[src/rtl/simon_flash_driver_if.sv]
// Request/status bundle between the Simon game FSM (master) and the LED/tone flash driver (slave).
interface simon_flash_driver_if;
  logic       start;
  logic [1:0] color;
  logic       cancel;
  logic       mute;
  logic       ready;
  logic       busy;
  logic [3:0] led;
  logic       tone;
  logic       done;

  modport master (
    output start, color, cancel, mute,
    input  ready, busy, led, tone, done
  );

  modport slave (
    input  start, color, cancel, mute,
    output ready, busy, led, tone, done
  );
endinterface

[src/rtl/simon_flash_driver.sv]
// Turns a one-cycle colour request into a timed LED flash with a per-colour square-wave tone,
// followed by a dark gap, using a tick prescaler for the human-scale timing.
module simon_flash_driver #(
  parameter int TICK_CYCLES = 1000000,
  parameter int ON_TICKS    = 50,
  parameter int OFF_TICKS   = 25,
  parameter int TONE_HALF0  = 120482,
  parameter int TONE_HALF1  = 161290,
  parameter int TONE_HALF2  = 198413,
  parameter int TONE_HALF3  = 239234
) (
  input logic                  i_clk,
  input logic                  i_rst,
  simon_flash_driver_if.slave  io_flash
);
  localparam int TICK_MAX  = (ON_TICKS > OFF_TICKS) ? ON_TICKS : OFF_TICKS;
  localparam int HALF_A    = (TONE_HALF0 > TONE_HALF1) ? TONE_HALF0 : TONE_HALF1;
  localparam int HALF_B    = (TONE_HALF2 > TONE_HALF3) ? TONE_HALF2 : TONE_HALF3;
  localparam int HALF_MAX  = (HALF_A > HALF_B) ? HALF_A : HALF_B;
  localparam int PW        = $clog2(TICK_CYCLES);
  localparam int CW        = $clog2(TICK_MAX + 1);
  localparam int HW        = ($clog2(HALF_MAX) < 1) ? 1 : $clog2(HALF_MAX);
  localparam logic [PW-1:0] P_RELOAD = PW'(TICK_CYCLES - 1);

  typedef enum logic [1:0] {S_IDLE, S_ON, S_GAP} state_t;

  state_t        r_state;
  logic [PW-1:0] r_presc;
  logic [CW-1:0] r_tickCnt;
  logic [HW-1:0] r_toneCnt;
  logic [1:0]    r_color;
  logic [3:0]    r_led;
  logic          r_tone;
  logic          r_tonePhase;
  logic          r_done;

  logic w_accept;
  logic w_tick;
  logic w_lastTick;
  logic w_toneToggle;
  logic w_phaseNext;

  // Counter preload is half-period minus one so the first toggle lands HALFn cycles after acceptance.
  function automatic logic [HW-1:0] halfReload(input logic [1:0] c);
    case (c)
      2'd0:    halfReload = HW'(TONE_HALF0 - 1);
      2'd1:    halfReload = HW'(TONE_HALF1 - 1);
      2'd2:    halfReload = HW'(TONE_HALF2 - 1);
      default: halfReload = HW'(TONE_HALF3 - 1);
    endcase
  endfunction

  assign w_accept     = io_flash.start && (r_state == S_IDLE) && !io_flash.cancel;
  assign w_tick       = (r_presc == '0);
  assign w_lastTick   = w_tick && (r_tickCnt <= CW'(1));
  assign w_toneToggle = (r_toneCnt == '0);
  assign w_phaseNext  = w_toneToggle ? ~r_tonePhase : r_tonePhase;

  assign io_flash.ready = (r_state == S_IDLE);
  assign io_flash.busy  = (r_state != S_IDLE);
  assign io_flash.led   = r_led;
  assign io_flash.tone  = r_tone;
  assign io_flash.done  = r_done;

  always_ff @(posedge i_clk or posedge i_rst) begin
    if (i_rst) begin
      r_state     <= S_IDLE;
      r_presc     <= '0;
      r_tickCnt   <= '0;
      r_toneCnt   <= '0;
      r_color     <= '0;
      r_led       <= '0;
      r_tone      <= 1'b0;
      r_tonePhase <= 1'b0;
      r_done      <= 1'b0;
    end else begin
      r_done <= 1'b0;
      if (io_flash.cancel && (r_state != S_IDLE)) begin
        r_state     <= S_IDLE;
        r_presc     <= '0;
        r_tickCnt   <= '0;
        r_toneCnt   <= '0;
        r_led       <= '0;
        r_tone      <= 1'b0;
        r_tonePhase <= 1'b0;
      end else begin
        case (r_state)
          S_IDLE: begin
            if (w_accept) begin
              r_state     <= S_ON;
              r_color     <= io_flash.color;
              r_led       <= 4'b0001 << io_flash.color;
              r_presc     <= P_RELOAD;
              r_tickCnt   <= CW'(ON_TICKS);
              r_toneCnt   <= halfReload(io_flash.color);
              r_tonePhase <= 1'b0;
              r_tone      <= 1'b0;
            end
          end
          S_ON: begin
            r_presc <= w_tick ? P_RELOAD : r_presc - PW'(1);
            if (w_tick && (r_tickCnt != '0)) r_tickCnt <= r_tickCnt - CW'(1);
            if (w_lastTick) begin
              r_led       <= '0;
              r_tone      <= 1'b0;
              r_tonePhase <= 1'b0;
              r_toneCnt   <= '0;
              // A zero-length gap skips GAP and completes straight from ON.
              if (OFF_TICKS == 0) begin
                r_state <= S_IDLE;
                r_done  <= 1'b1;
                r_presc <= '0;
              end else begin
                r_state   <= S_GAP;
                r_tickCnt <= CW'(OFF_TICKS);
              end
            end else begin
              r_toneCnt   <= w_toneToggle ? halfReload(r_color) : r_toneCnt - HW'(1);
              r_tonePhase <= w_phaseNext;
              r_tone      <= w_phaseNext && !io_flash.mute;
            end
          end
          S_GAP: begin
            r_presc <= w_tick ? P_RELOAD : r_presc - PW'(1);
            if (w_tick && (r_tickCnt != '0)) r_tickCnt <= r_tickCnt - CW'(1);
            if (w_lastTick) begin
              r_state <= S_IDLE;
              r_done  <= 1'b1;
              r_presc <= '0;
            end
          end
          default: r_state <= S_IDLE;
        endcase
      end
    end
  end
endmodule
[src/flat_wrapper.sv]
// flat-port wrapper written by rule: the top's interface ports become plain ports
module simon_flash_driver_flat 
#(
  parameter int TICK_CYCLES = 1000000,
  parameter int ON_TICKS    = 50,
  parameter int OFF_TICKS   = 25,
  parameter int TONE_HALF0  = 120482,
  parameter int TONE_HALF1  = 161290,
  parameter int TONE_HALF2  = 198413,
  parameter int TONE_HALF3  = 239234
)
  (i_clk, i_rst, io_flash_start, io_flash_color, io_flash_cancel, io_flash_mute, io_flash_ready, io_flash_busy, io_flash_led, io_flash_tone, io_flash_done);
  simon_flash_driver_if io_flash_i ();
  input logic i_clk;
  input logic i_rst;
  input wire logic [$bits(io_flash_i.start)-1:0] io_flash_start;
  input wire logic [$bits(io_flash_i.color)-1:0] io_flash_color;
  input wire logic [$bits(io_flash_i.cancel)-1:0] io_flash_cancel;
  input wire logic [$bits(io_flash_i.mute)-1:0] io_flash_mute;
  output wire logic [$bits(io_flash_i.ready)-1:0] io_flash_ready;
  output wire logic [$bits(io_flash_i.busy)-1:0] io_flash_busy;
  output wire logic [$bits(io_flash_i.led)-1:0] io_flash_led;
  output wire logic [$bits(io_flash_i.tone)-1:0] io_flash_tone;
  output wire logic [$bits(io_flash_i.done)-1:0] io_flash_done;
  assign io_flash_i.start = io_flash_start;
  assign io_flash_i.color = io_flash_color;
  assign io_flash_i.cancel = io_flash_cancel;
  assign io_flash_i.mute = io_flash_mute;
  assign io_flash_ready = io_flash_i.ready;
  assign io_flash_busy = io_flash_i.busy;
  assign io_flash_led = io_flash_i.led;
  assign io_flash_tone = io_flash_i.tone;
  assign io_flash_done = io_flash_i.done;
  simon_flash_driver #(.TICK_CYCLES(TICK_CYCLES), .ON_TICKS(ON_TICKS), .OFF_TICKS(OFF_TICKS), .TONE_HALF0(TONE_HALF0), .TONE_HALF1(TONE_HALF1), .TONE_HALF2(TONE_HALF2), .TONE_HALF3(TONE_HALF3)) u_core (.i_clk(i_clk), .i_rst(i_rst), .io_flash(io_flash_i));
endmodule
[config.mk]
export PLATFORM = asap7
export DESIGN_NAME = simon_flash_driver_flat
export DESIGN_NICKNAME = d
export VERILOG_FILES = /design/src/rtl/simon_flash_driver_if.sv /design/src/rtl/simon_flash_driver.sv /design/src/flat_wrapper.sv
export SDC_FILE = /design/constraint.sdc
export NUM_CORES = 1
export LEC_CHECK = 0
export ABC_AREA = 0
export ABC_CLOCK_PERIOD_IN_PS = 273
export BUFFER_PORTS_ARGS = -buffer_cell BUFx2_ASAP7_75t_R
export CAP_MARGIN = 10
export CORE_MARGIN = 1
export CORE_UTILIZATION = 41
export CORNER = BC
export DETAILED_ROUTE_END_ITERATION = 7
export SLEW_MARGIN = 20
export SYNTH_ARGS = -nofsm -noshare
export SYNTH_HDL_FRONTEND = slang
export SYNTH_SLANG_ARGS = --single-unit
export TNS_END_PERCENT = 10
[constraint.sdc]
# times in ps, capacitances in fF
create_clock -name i_clk -period 273 [get_ports i_clk]
set_clock_uncertainty 10 [all_clocks]
set_input_delay 40.95 -clock i_clk [delete_from_list [all_inputs] [get_ports i_clk]]
set_output_delay 40.95 -clock i_clk [all_outputs]
set_load 1 [all_outputs]
==> impl_metrics.toml, run 1 <==
[yosys]
ys.flop_type = "DFFASRHQNx1"
synth_seq_cells = 55
yosys_warnings = 1
syn-instance-count = 385
ys_seq_area_share_pct = 39.6
syn_avg_cell_area_sq_um = 0.137
ys_async_sr_fraction_pct = 100
netlist_area_sq_um = 52.6
ys_types = 35

[critical_path]
r2r_setup_slack_ps = 22
reg2regPathDepth = 6
crit_required_ps = 298
arrival_ps = 276
end_kind = "register"
crit_fanout = 6
crit_type = "reg2reg"
start_kind = "register"

[drt]
num_vias = 3852
wl_m2_microns = 414
wl_per_cell_microns = 1.96
routed_via_density = 7.03
wl_m3_microns = 566
drc = 0
routed_wl_mm = 1.08
first_iter_violations = 124
drt_first_pass_iters = 3
antenna_left = 0
route.m4.wl_microns = 74

[cts]
clock_sinks = 55
h-tree-depth = 2
cts-root-buf = "BUFx4"
cts_repair_resize_count = 0
insertion_delay_ps = 47
clock_path_buffers = 2
cts.clk_slew.worst_paths_ps = 23
cts_tree = "built"
cts_buffers = 5

[finish]
final_cell_mix = "DFFASRHQNx1, TIEHIx1, INVx1"
fin_util_pct = 47.8
num-nets-final = 472
finalNonFillerCells = 548
diodes = 0
layout-drive-gt1-share_pct = 25.5
area_growth_pct = 13.7

[power]
p_total_mw = 0.836
power.leakage_nw = 29.9
pwr_density_cell_nw_per_um2 = 14000
peakVddDrop_mv = 5.48

[die]
fp.dieArea_sq_um = 178
fp-row-count = 41
coreArea_sq_um = 125
dieWidth_microns = 13.3
initial_utilization_pct = 42.1
die_y_microns = 13.3
io_pins = 15

[sta]
finalSetupViolCount = 0
post-route-min-period_ps = 251
tightest_slew_ps = 130
timing.setup.tns_ps = 0
slew_viol_final = 0
relSlewSlack_pct = 59.4
fmax_mhz = 3990
timing.final.crit_share_pct = 91.8
final-hold-violation-count = 0
rsz0062_at_grt = "no"

[placement]
io_buffers = 14
dp_hpwl_microns = 799
gp_congestion = 0.539
dp.cells = 539

[global_route]
grt_pass1_vias = 3538
grtUsageTotal_pct = 7.66
overflow = 0
grt_pass1_wl_mm = 1.75
grt_start_max_net_pins = 56

[worst_hold_path]
hold_class = "in2reg"
worstHoldPathCells = 2

[outcome]
status = "completed"

[job]
maxCapViolations = 0
## worst max-delay path, cell delays in order (launching register included)
cell and delay, ps:
DFFASRHQNx1 53, AND4x2 35, AND5x1 44, AND2x2 26
AND4x1 32, AND3x1 21, AO221x2 17
## cell usage after synthesis, types with 2 or more instances
cell type	n	area [sq um]
NAND2x1	24	2.10
AO21x1	26	2.27
DFFASRHQNx1	55	20.8
AO21x2	3	0.306
AND2x2	24	2.10
AO32x1	14	1.63
AOI211x1	3	0.525
AND3x1	29	2.54
AO221x1	2	0.292
BUFx2	8	0.583
AND4x1	15	1.53
INVx1	43	1.88
BUFx6f	3	0.437
OR2x2	6	0.525
AND5x1	12	1.40
AO22x1	5	0.656
OA211x2	6	0.700
OAI21x1	13	1.52
OR3x1	18	1.57
OA21x2	21	2.14
XNOR2x2	10	1.60
BUFx3	4	0.350
NOR2x1	11	0.962
OAI22x1	4	0.583
AOI21x1	15	1.75
AO221x2	2	0.321
## final cells by class
cell class | count | area (sq um)
clock buffer | 7 | 0.919
inverter | 43 | 1.88
clock inverter | 1 | 0.0729
tap | 82 | 2.39
multi-input combinational | 271 | 28.4
timing repair buffer | 34 | 2.81
sequential | 55 | 20.8
tie | 55 | 2.41
fill | 680 | 65.2
## state kept, by name, summed over array words and instances (netlist names)
register and cells:
u_core.r_presc 20, u_core.r_toneCnt 18, u_core.r_tickCnt 6, u_core.io_flash.led 4, u_core.r_color 2, u_core.r_state 2
u_core.io_flash.done 1, u_core.io_flash.tone 1, u_core.r_tonePhase 1
## path summary, 6_finish.rpt
check	to	startpoint
worst max-delay path	u_core.r_toneCnt[14]	u_core.r_toneCnt[3]
min in group asynchronous	u_core.io_flash.led[2]	i_rst
worst min register to register	u_core.r_presc[4]	u_core.r_presc[4]
worst max register to register	u_core.r_toneCnt[14]	u_core.r_toneCnt[3]
worst min-delay path	u_core.r_color[0]	io_flash_color[0]
max in group asynchronous	u_core.r_color[1]	i_rst
## repair_timing
| action | 4_1_cts | 5_1_grt |
|---|---|---|
| hold buffers | 0 | 1 |
| setup buffers | 0 | 0 |
| endpoints found under the setup margin | 0 | 0 |
| endpoints found under the hold margin | 0 | 1 |
## per-stage QoR
step | setup slack [ps] | cell area [sq um] | hold slack (ps)
after CTS | 22.8 | 59.7 | 0.164
final | 22.3 | 59.8 | 4.79
after global placement | 27.5 | 58.7 | 29.5
after detailed placement | 24.2 | 58.7 | 29.8
after global routing | 17.0 | 59.8 | 1.61
after floorplan | 29.2 | 55.0 | 28.2
## where the power goes
| part | internal, mW | switching, mW |
|---|---|---|
| clock network | 0.0874 | 0.0988 |
| registers | 0.291 | 0.0617 |
| logic | 0.140 | 0.157 |
| total | 0.519 | 0.317 |
## cell families after synthesis
logic type	synth area share [%]
AO/OA/AOI/OAI	25.0
XOR/XNOR	3.35
buffers and inverters	6.18
flip-flops	39.6
other	0.0832
AND/OR/NAND/NOR	25.8
## per-layer routing
layer	part of all wire [%]	vias up	global-route usage, %
M3	53	180	16.4
M6	0	0	0
M2	38	2160	17.2
M1	-	1494	-
M5	2.0	0	1.92
M4	6.9	18	1.83
M7	0	-	0
No activity file was read; power rests on OpenSTA's default activity.
==> run 2, diff against run 1 <==
--- a/config.mk
+++ b/config.mk
@@ -10,9 +10,11 @@
 export BUFFER_PORTS_ARGS = -buffer_cell BUFx2_ASAP7_75t_R
 export CAP_MARGIN = 10
 export CORE_MARGIN = 1
-export CORE_UTILIZATION = 41
+export CORE_UTILIZATION = 55
 export CORNER = BC
+export CTS_BUF_LIST = BUFx4_ASAP7_75t_R BUFx8_ASAP7_75t_R
 export DETAILED_ROUTE_END_ITERATION = 7
+export PLACE_DENSITY = 0.74
 export SLEW_MARGIN = 20
 export SYNTH_ARGS = -nofsm -noshare
 export SYNTH_HDL_FRONTEND = slang
==> run 2 against run 1 <==
Setup slack gained 0.82 ps. Via count increased by 0.91%. Worst hold slack worse by 2.4 ps. Fmax increased by 0.33%. Core utilization increased by 16 points. Final cell count decreased by 2.6%. Die area is 22% lower. Critical path type unchanged. Largest power group unchanged. Highest routed layer unchanged.
==> impl_metrics.toml, run 2 (synthesis gave the netlist of run 1 again) <==
[outcome]
status = "completed"

[critical_path]
arrival_ps = 273
crit_required_ps = 296
r2r_start = "u_core.r_toneCnt[3]"
crit_fanout = 6
crit_type = "reg2reg"
reg2regPathDepth = 6
r2r_setup_slack_ps = 23
start_kind = "register"
r2r-end = "u_core.r_toneCnt[14]"
end_kind = "register"

[sta]
fmax_mhz = 4000
timing.setup.tns_ps = 0
tightest_slew_ps = 126
timing.final.crit_share_pct = 91.5
final-hold-violation-count = 0
finalSetupViolCount = 0
slew_viol_final = 0
rsz0062_at_grt = "no"
post-route-min-period_ps = 250
relSlewSlack_pct = 60.7

[finish]
diodes = 0
top_regs = "u_core.r_presc (20), u_core.r_toneCnt (18), u_core.r_tickCnt (6)"
design_area_sq_um = 59.0
regMostFlops = "u_core.r_presc"
area_growth_pct = 12.1
layout-drive-gt1-share_pct = 25.2
num-nets-final = 470
nFillCells = 501
fin_util_pct = 64.2
seq_area_sq_um = 20.8
multi_input_area_sq_um = 28.4
final_cell_mix = "DFFASRHQNx1, TIEHIx1, INVx1"
largest_reg_flops = 20

[placement]
dp_hpwl_microns = 754
gp_congestion = 0.546
io_buffers = 14
post_dp_cell_area_sq_um = 58.2

[worst_hold_path]
worstHoldPathCells = 3
hold_path_end = "u_core.io_flash.tone"
hold_class = "in2reg"
hold_start = "io_flash_mute"

[drt]
antenna_left = 0
first_iter_violations = 63
route.m4.wl_microns = 75
routed_via_density = 7.28
drc = 0
routed_wl_mm = 1.00
num_vias = 3887
wl_m2_microns = 364
wl_per_cell_microns = 1.88
top_layer = "M5"
drt_first_pass_iters = 4
wl_m3_microns = 544

[cts]
insertion_delay_ps = 46
cts_tree = "built"
clock_sinks = 55
clock_path_buffers = 2
cts_setup_buffers = 0
cts.clk_slew.worst_paths_ps = 22
h-tree-depth = 2
cts-root-buf = "BUFx4"
cts_buffers = 5
ctsHoldBuffers = 0
cts_repair_resize_count = 0

[global_route]
grtUsageTotal_pct = 8.95
grt_start_max_net_pins = 56
grt_pass1_wl_mm = 1.62
grt_pass1_vias = 3477
overflow = 0

[die]
initial_utilization_pct = 57.3
dieWidth_microns = 11.8
coreArea_sq_um = 91.9
die_y_microns = 11.8
fp.dieArea_sq_um = 139
fp-row-count = 35
io_pins = 15

[power]
peakVddDrop_mv = 4.20
power.leakage_nw = 29.5
p_total_mw = 0.799
pwr_density_cell_nw_per_um2 = 13500

[job]
maxCapViolations = 0
run 2: cell types whose count changed in the layout (fill, tap and decap cells not counted), sizes merged:
cell  delta
INV      +1
BUF      -3
run 2: through the flow:
| stage | worst slack (ps) | instances | hold WS (ps) |
|---|---|---|---|
| after floorplan | 29.2 | 439 | 28.2 |
| final | 23.1 | 534 | 2.35 |
| after global placement | 28.0 | 526 | 29.6 |
| after detailed placement | 25.8 | 526 | 29.8 |
| after CTS | 22.6 | 534 | 1.33 |
| after global routing | 16.8 | 534 | 0.304 |
run 2: layout make-up:
class	instances	share of cell area, %
inverters	43	3.19
well taps	70	3.46
multi-input cells	271	48.2
clock buffers	6	1.04
tie cells	55	4.08
repair buffers	32	4.40
flip-flops and latches	55	35.4
clock inverters	2	0.247
run 2: worst max path at each step:
stage / startpoint / end / slack (ps) / cells past startpoint
global placement: u_core.r_toneCnt[3] / u_core.r_toneCnt[14] / 28 / 6
finish: u_core.r_toneCnt[3] / u_core.r_toneCnt[14] / 23 / 6
global route: u_core.r_toneCnt[2] / u_core.r_toneCnt[14] / 17 / 6
detailed placement: u_core.r_toneCnt[3] / u_core.r_toneCnt[14] / 26 / 6
floorplan: u_core.r_presc[0] / u_core.io_flash.led[1] / 29 / 8
CTS: u_core.r_toneCnt[3] / u_core.r_toneCnt[12] / 23 / 6
run 2: layer usage:
layer,up-vias,GRT usage (%)
M5,0,1.82
M6,0,0
M1,1490,-
M7,-,0
M4,17,1.34
M3,193,20.0
M2,2187,20.1
run 2: worst max-delay path, cell delays in order, from the launching register on:
cell,delay [ps]
DFFASRHQNx1,53
AND4x2,35
AND5x1,43
AND2x2,26
AND4x1,32
AND3x1,22
AO221x2,17
run 2: power by group:
part           total [mW]  internal (mW)  switching, mW  leakage, nW
clock network       0.153         0.0567         0.0966        0.554
logic               0.292          0.138          0.154         22.9
registers           0.353          0.291         0.0622         6.08
==> run 3, diff against run 2 <==
--- a/config.mk
+++ b/config.mk
@@ -9,6 +9,7 @@
 export ABC_CLOCK_PERIOD_IN_PS = 273
 export BUFFER_PORTS_ARGS = -buffer_cell BUFx2_ASAP7_75t_R
 export CAP_MARGIN = 10
+export CORE_ASPECT_RATIO = 0.8
 export CORE_MARGIN = 1
 export CORE_UTILIZATION = 55
 export CORNER = BC
==> run 3 against run 2 <==
Fmax decreased by 5.6%. Critical path type unchanged. Critical path depth unchanged. Die area increased by 0.18%. Final cell count decreased by 1.3%. Largest cell class unchanged. Core utilization decreased by 1.4 points. Highest routed layer unchanged. Via count increased by 2.5%. Worst hold slack got worse by 0.41 ps. Flip-flop and latch count unchanged. Setup slack got worse by 15 ps.
==> impl_metrics.toml, run 3 (synthesis gave the netlist of run 1 again) <==
[outcome]
status = "completed"

[critical_path]
r2r_start = "u_core.r_toneCnt[1]"
r2r_setup_slack_ps = 8
cpPeakStageDelay_ps = 54
cp_num_buf_inv = 1
crit_required_ps = 296
path_delay_family = "simple AND/OR/NAND/NOR gates"
crit_type = "reg2reg"
crit_fanout = 7
end_kind = "register"
crit_chain = "AND4x2 > AND5x1 > AND5x1 > BUFx3 > XNOR2x2 > AO32x1"
arrival_ps = 288
start_kind = "register"
reg2regPathDepth = 6
cp_slowest_cell = "DFFASRHQNx1"
r2r-end = "u_core.io_flash.tone"
crit_path_frequent_cell = "AND5x1"

[sta]
timing.setup.tns_ps = 0
hold_ws_ps = 1.94
post-route-min-period_ps = 265
finalSetupViolCount = 0
fmax_mhz = 3780
setup_ws_ps = 8.23
slew_viol_final = 0
tightest_slew_ps = 126
timing.final.crit_share_pct = 97.0
final-hold-violation-count = 0
relSlewSlack_pct = 60.5
rsz0062_at_grt = "no"

[finish]
regMostFlops = "u_core.r_presc"
num-nets-final = 469
area_growth_pct = 12.0
finalNonFillerCells = 527
fin_util_pct = 62.8
final_cell_mix = "DFFASRHQNx1, TIEHIx1, INVx1"
diodes = 0
layout-drive-gt1-share_pct = 25.1
largest_reg_flops = 20
nFillCells = 476
top_regs = "u_core.r_presc (20), u_core.r_toneCnt (18), u_core.r_tickCnt (6)"
design_area_sq_um = 58.9

[placement]
dp_hpwl_microns = 769
dp.cells = 519
gp_congestion = 0.615
io_buffers = 14
dp_slack_ps = 11.4
post_dp_cell_area_sq_um = 58.0

[cts]
cts_tree = "built"
cts.clk_slew.worst_paths_ps = 22
cts_buffers = 5
cts_setup_buffers = 0
insertion_delay_ps = 45
clock_sinks = 55
cts-root-buf = "BUFx4"
cts_repair_resize_count = 0
clock_path_buffers = 2
ctsHoldBuffers = 0
h-tree-depth = 2

[global_route]
overflow = 0
grt_pass1_vias = 3553
grt_start_max_net_pins = 56
grtUsageTotal_pct = 9.45
grt_pass1_wl_mm = 1.71

[drt]
drc = 0
wl_per_cell_microns = 1.96
routed_wl_mm = 1.03
antenna_left = 0
num_vias = 3986
drt_first_pass_iters = 4
first_iter_violations = 157
routed_via_density = 7.56

[die]
fp-row-count = 32
dieWidth_microns = 12.9
io_pins = 15
coreArea_sq_um = 93.8
initial_utilization_pct = 56.1
fp.dieArea_sq_um = 139
die_y_microns = 10.7

[worst_hold_path]
worstHoldPathCells = 3
hold_class = "in2reg"
hold_path_end = "u_core.io_flash.tone"
hold_start = "io_flash_mute"

[power]
pwr_density_cell_nw_per_um2 = 14100
p_total_mw = 0.831
power.leakage_nw = 29.5
peakVddDrop_mv = 6.09

[job]
maxCapViolations = 0
## run 3: report_power, final
part / total [mW] / internal, mW / switching (mW)
registers: 0.352 / 0.291 / 0.0605
logic: 0.301 / 0.142 / 0.158
clock network: 0.178 / 0.0858 / 0.0924
## run 3: worst max path at each step
stage                                    from                endpoint  slack [ps]  depth (start not counted)
after detailed placement  u_core.r_toneCnt[1]    u_core.io_flash.tone          11                          6
after global placement    u_core.r_toneCnt[1]    u_core.io_flash.tone          16                          6
after CTS                 u_core.r_toneCnt[1]    u_core.io_flash.tone          10                          6
final                     u_core.r_toneCnt[1]    u_core.io_flash.tone           8                          6
after floorplan             u_core.r_presc[0]  u_core.io_flash.led[1]          29                          8
after global routing      u_core.r_toneCnt[1]     u_core.r_toneCnt[4]           3                          6
## run 3: per-layer routing
metal | vias to the layer above | wire, microns | GRT usage (%)
M1 | 1488 | - | -
M2 | 2211 | 414 | 25.5
M3 | 281 | 475 | 17.4
M4 | 6 | 138 | 2.31
M5 | 0 | 6 | 1.04
M6 | 0 | 0 | 0
M7 | - | 0 | 0
## run 3: worst min-delay path, stage by stage
cell,delay [ps]
BUFx2,10
INVx1,4
AO32x1,15
## run 3: layout make-up
| cell class | instances | area, sq um | area share (%) |
|---|---|---|---|
| Tie cell | 55 | 2.41 | 4.08 |
| Multi-Input combinational cell | 271 | 28.4 | 48.3 |
| Sequential cell | 55 | 20.8 | 35.4 |
| Inverter | 43 | 1.88 | 3.19 |
| Clock buffer | 8 | 0.962 | 1.63 |
| Timing Repair Buffer | 31 | 2.51 | 4.26 |
| Tap cell | 64 | 1.87 | 3.17 |
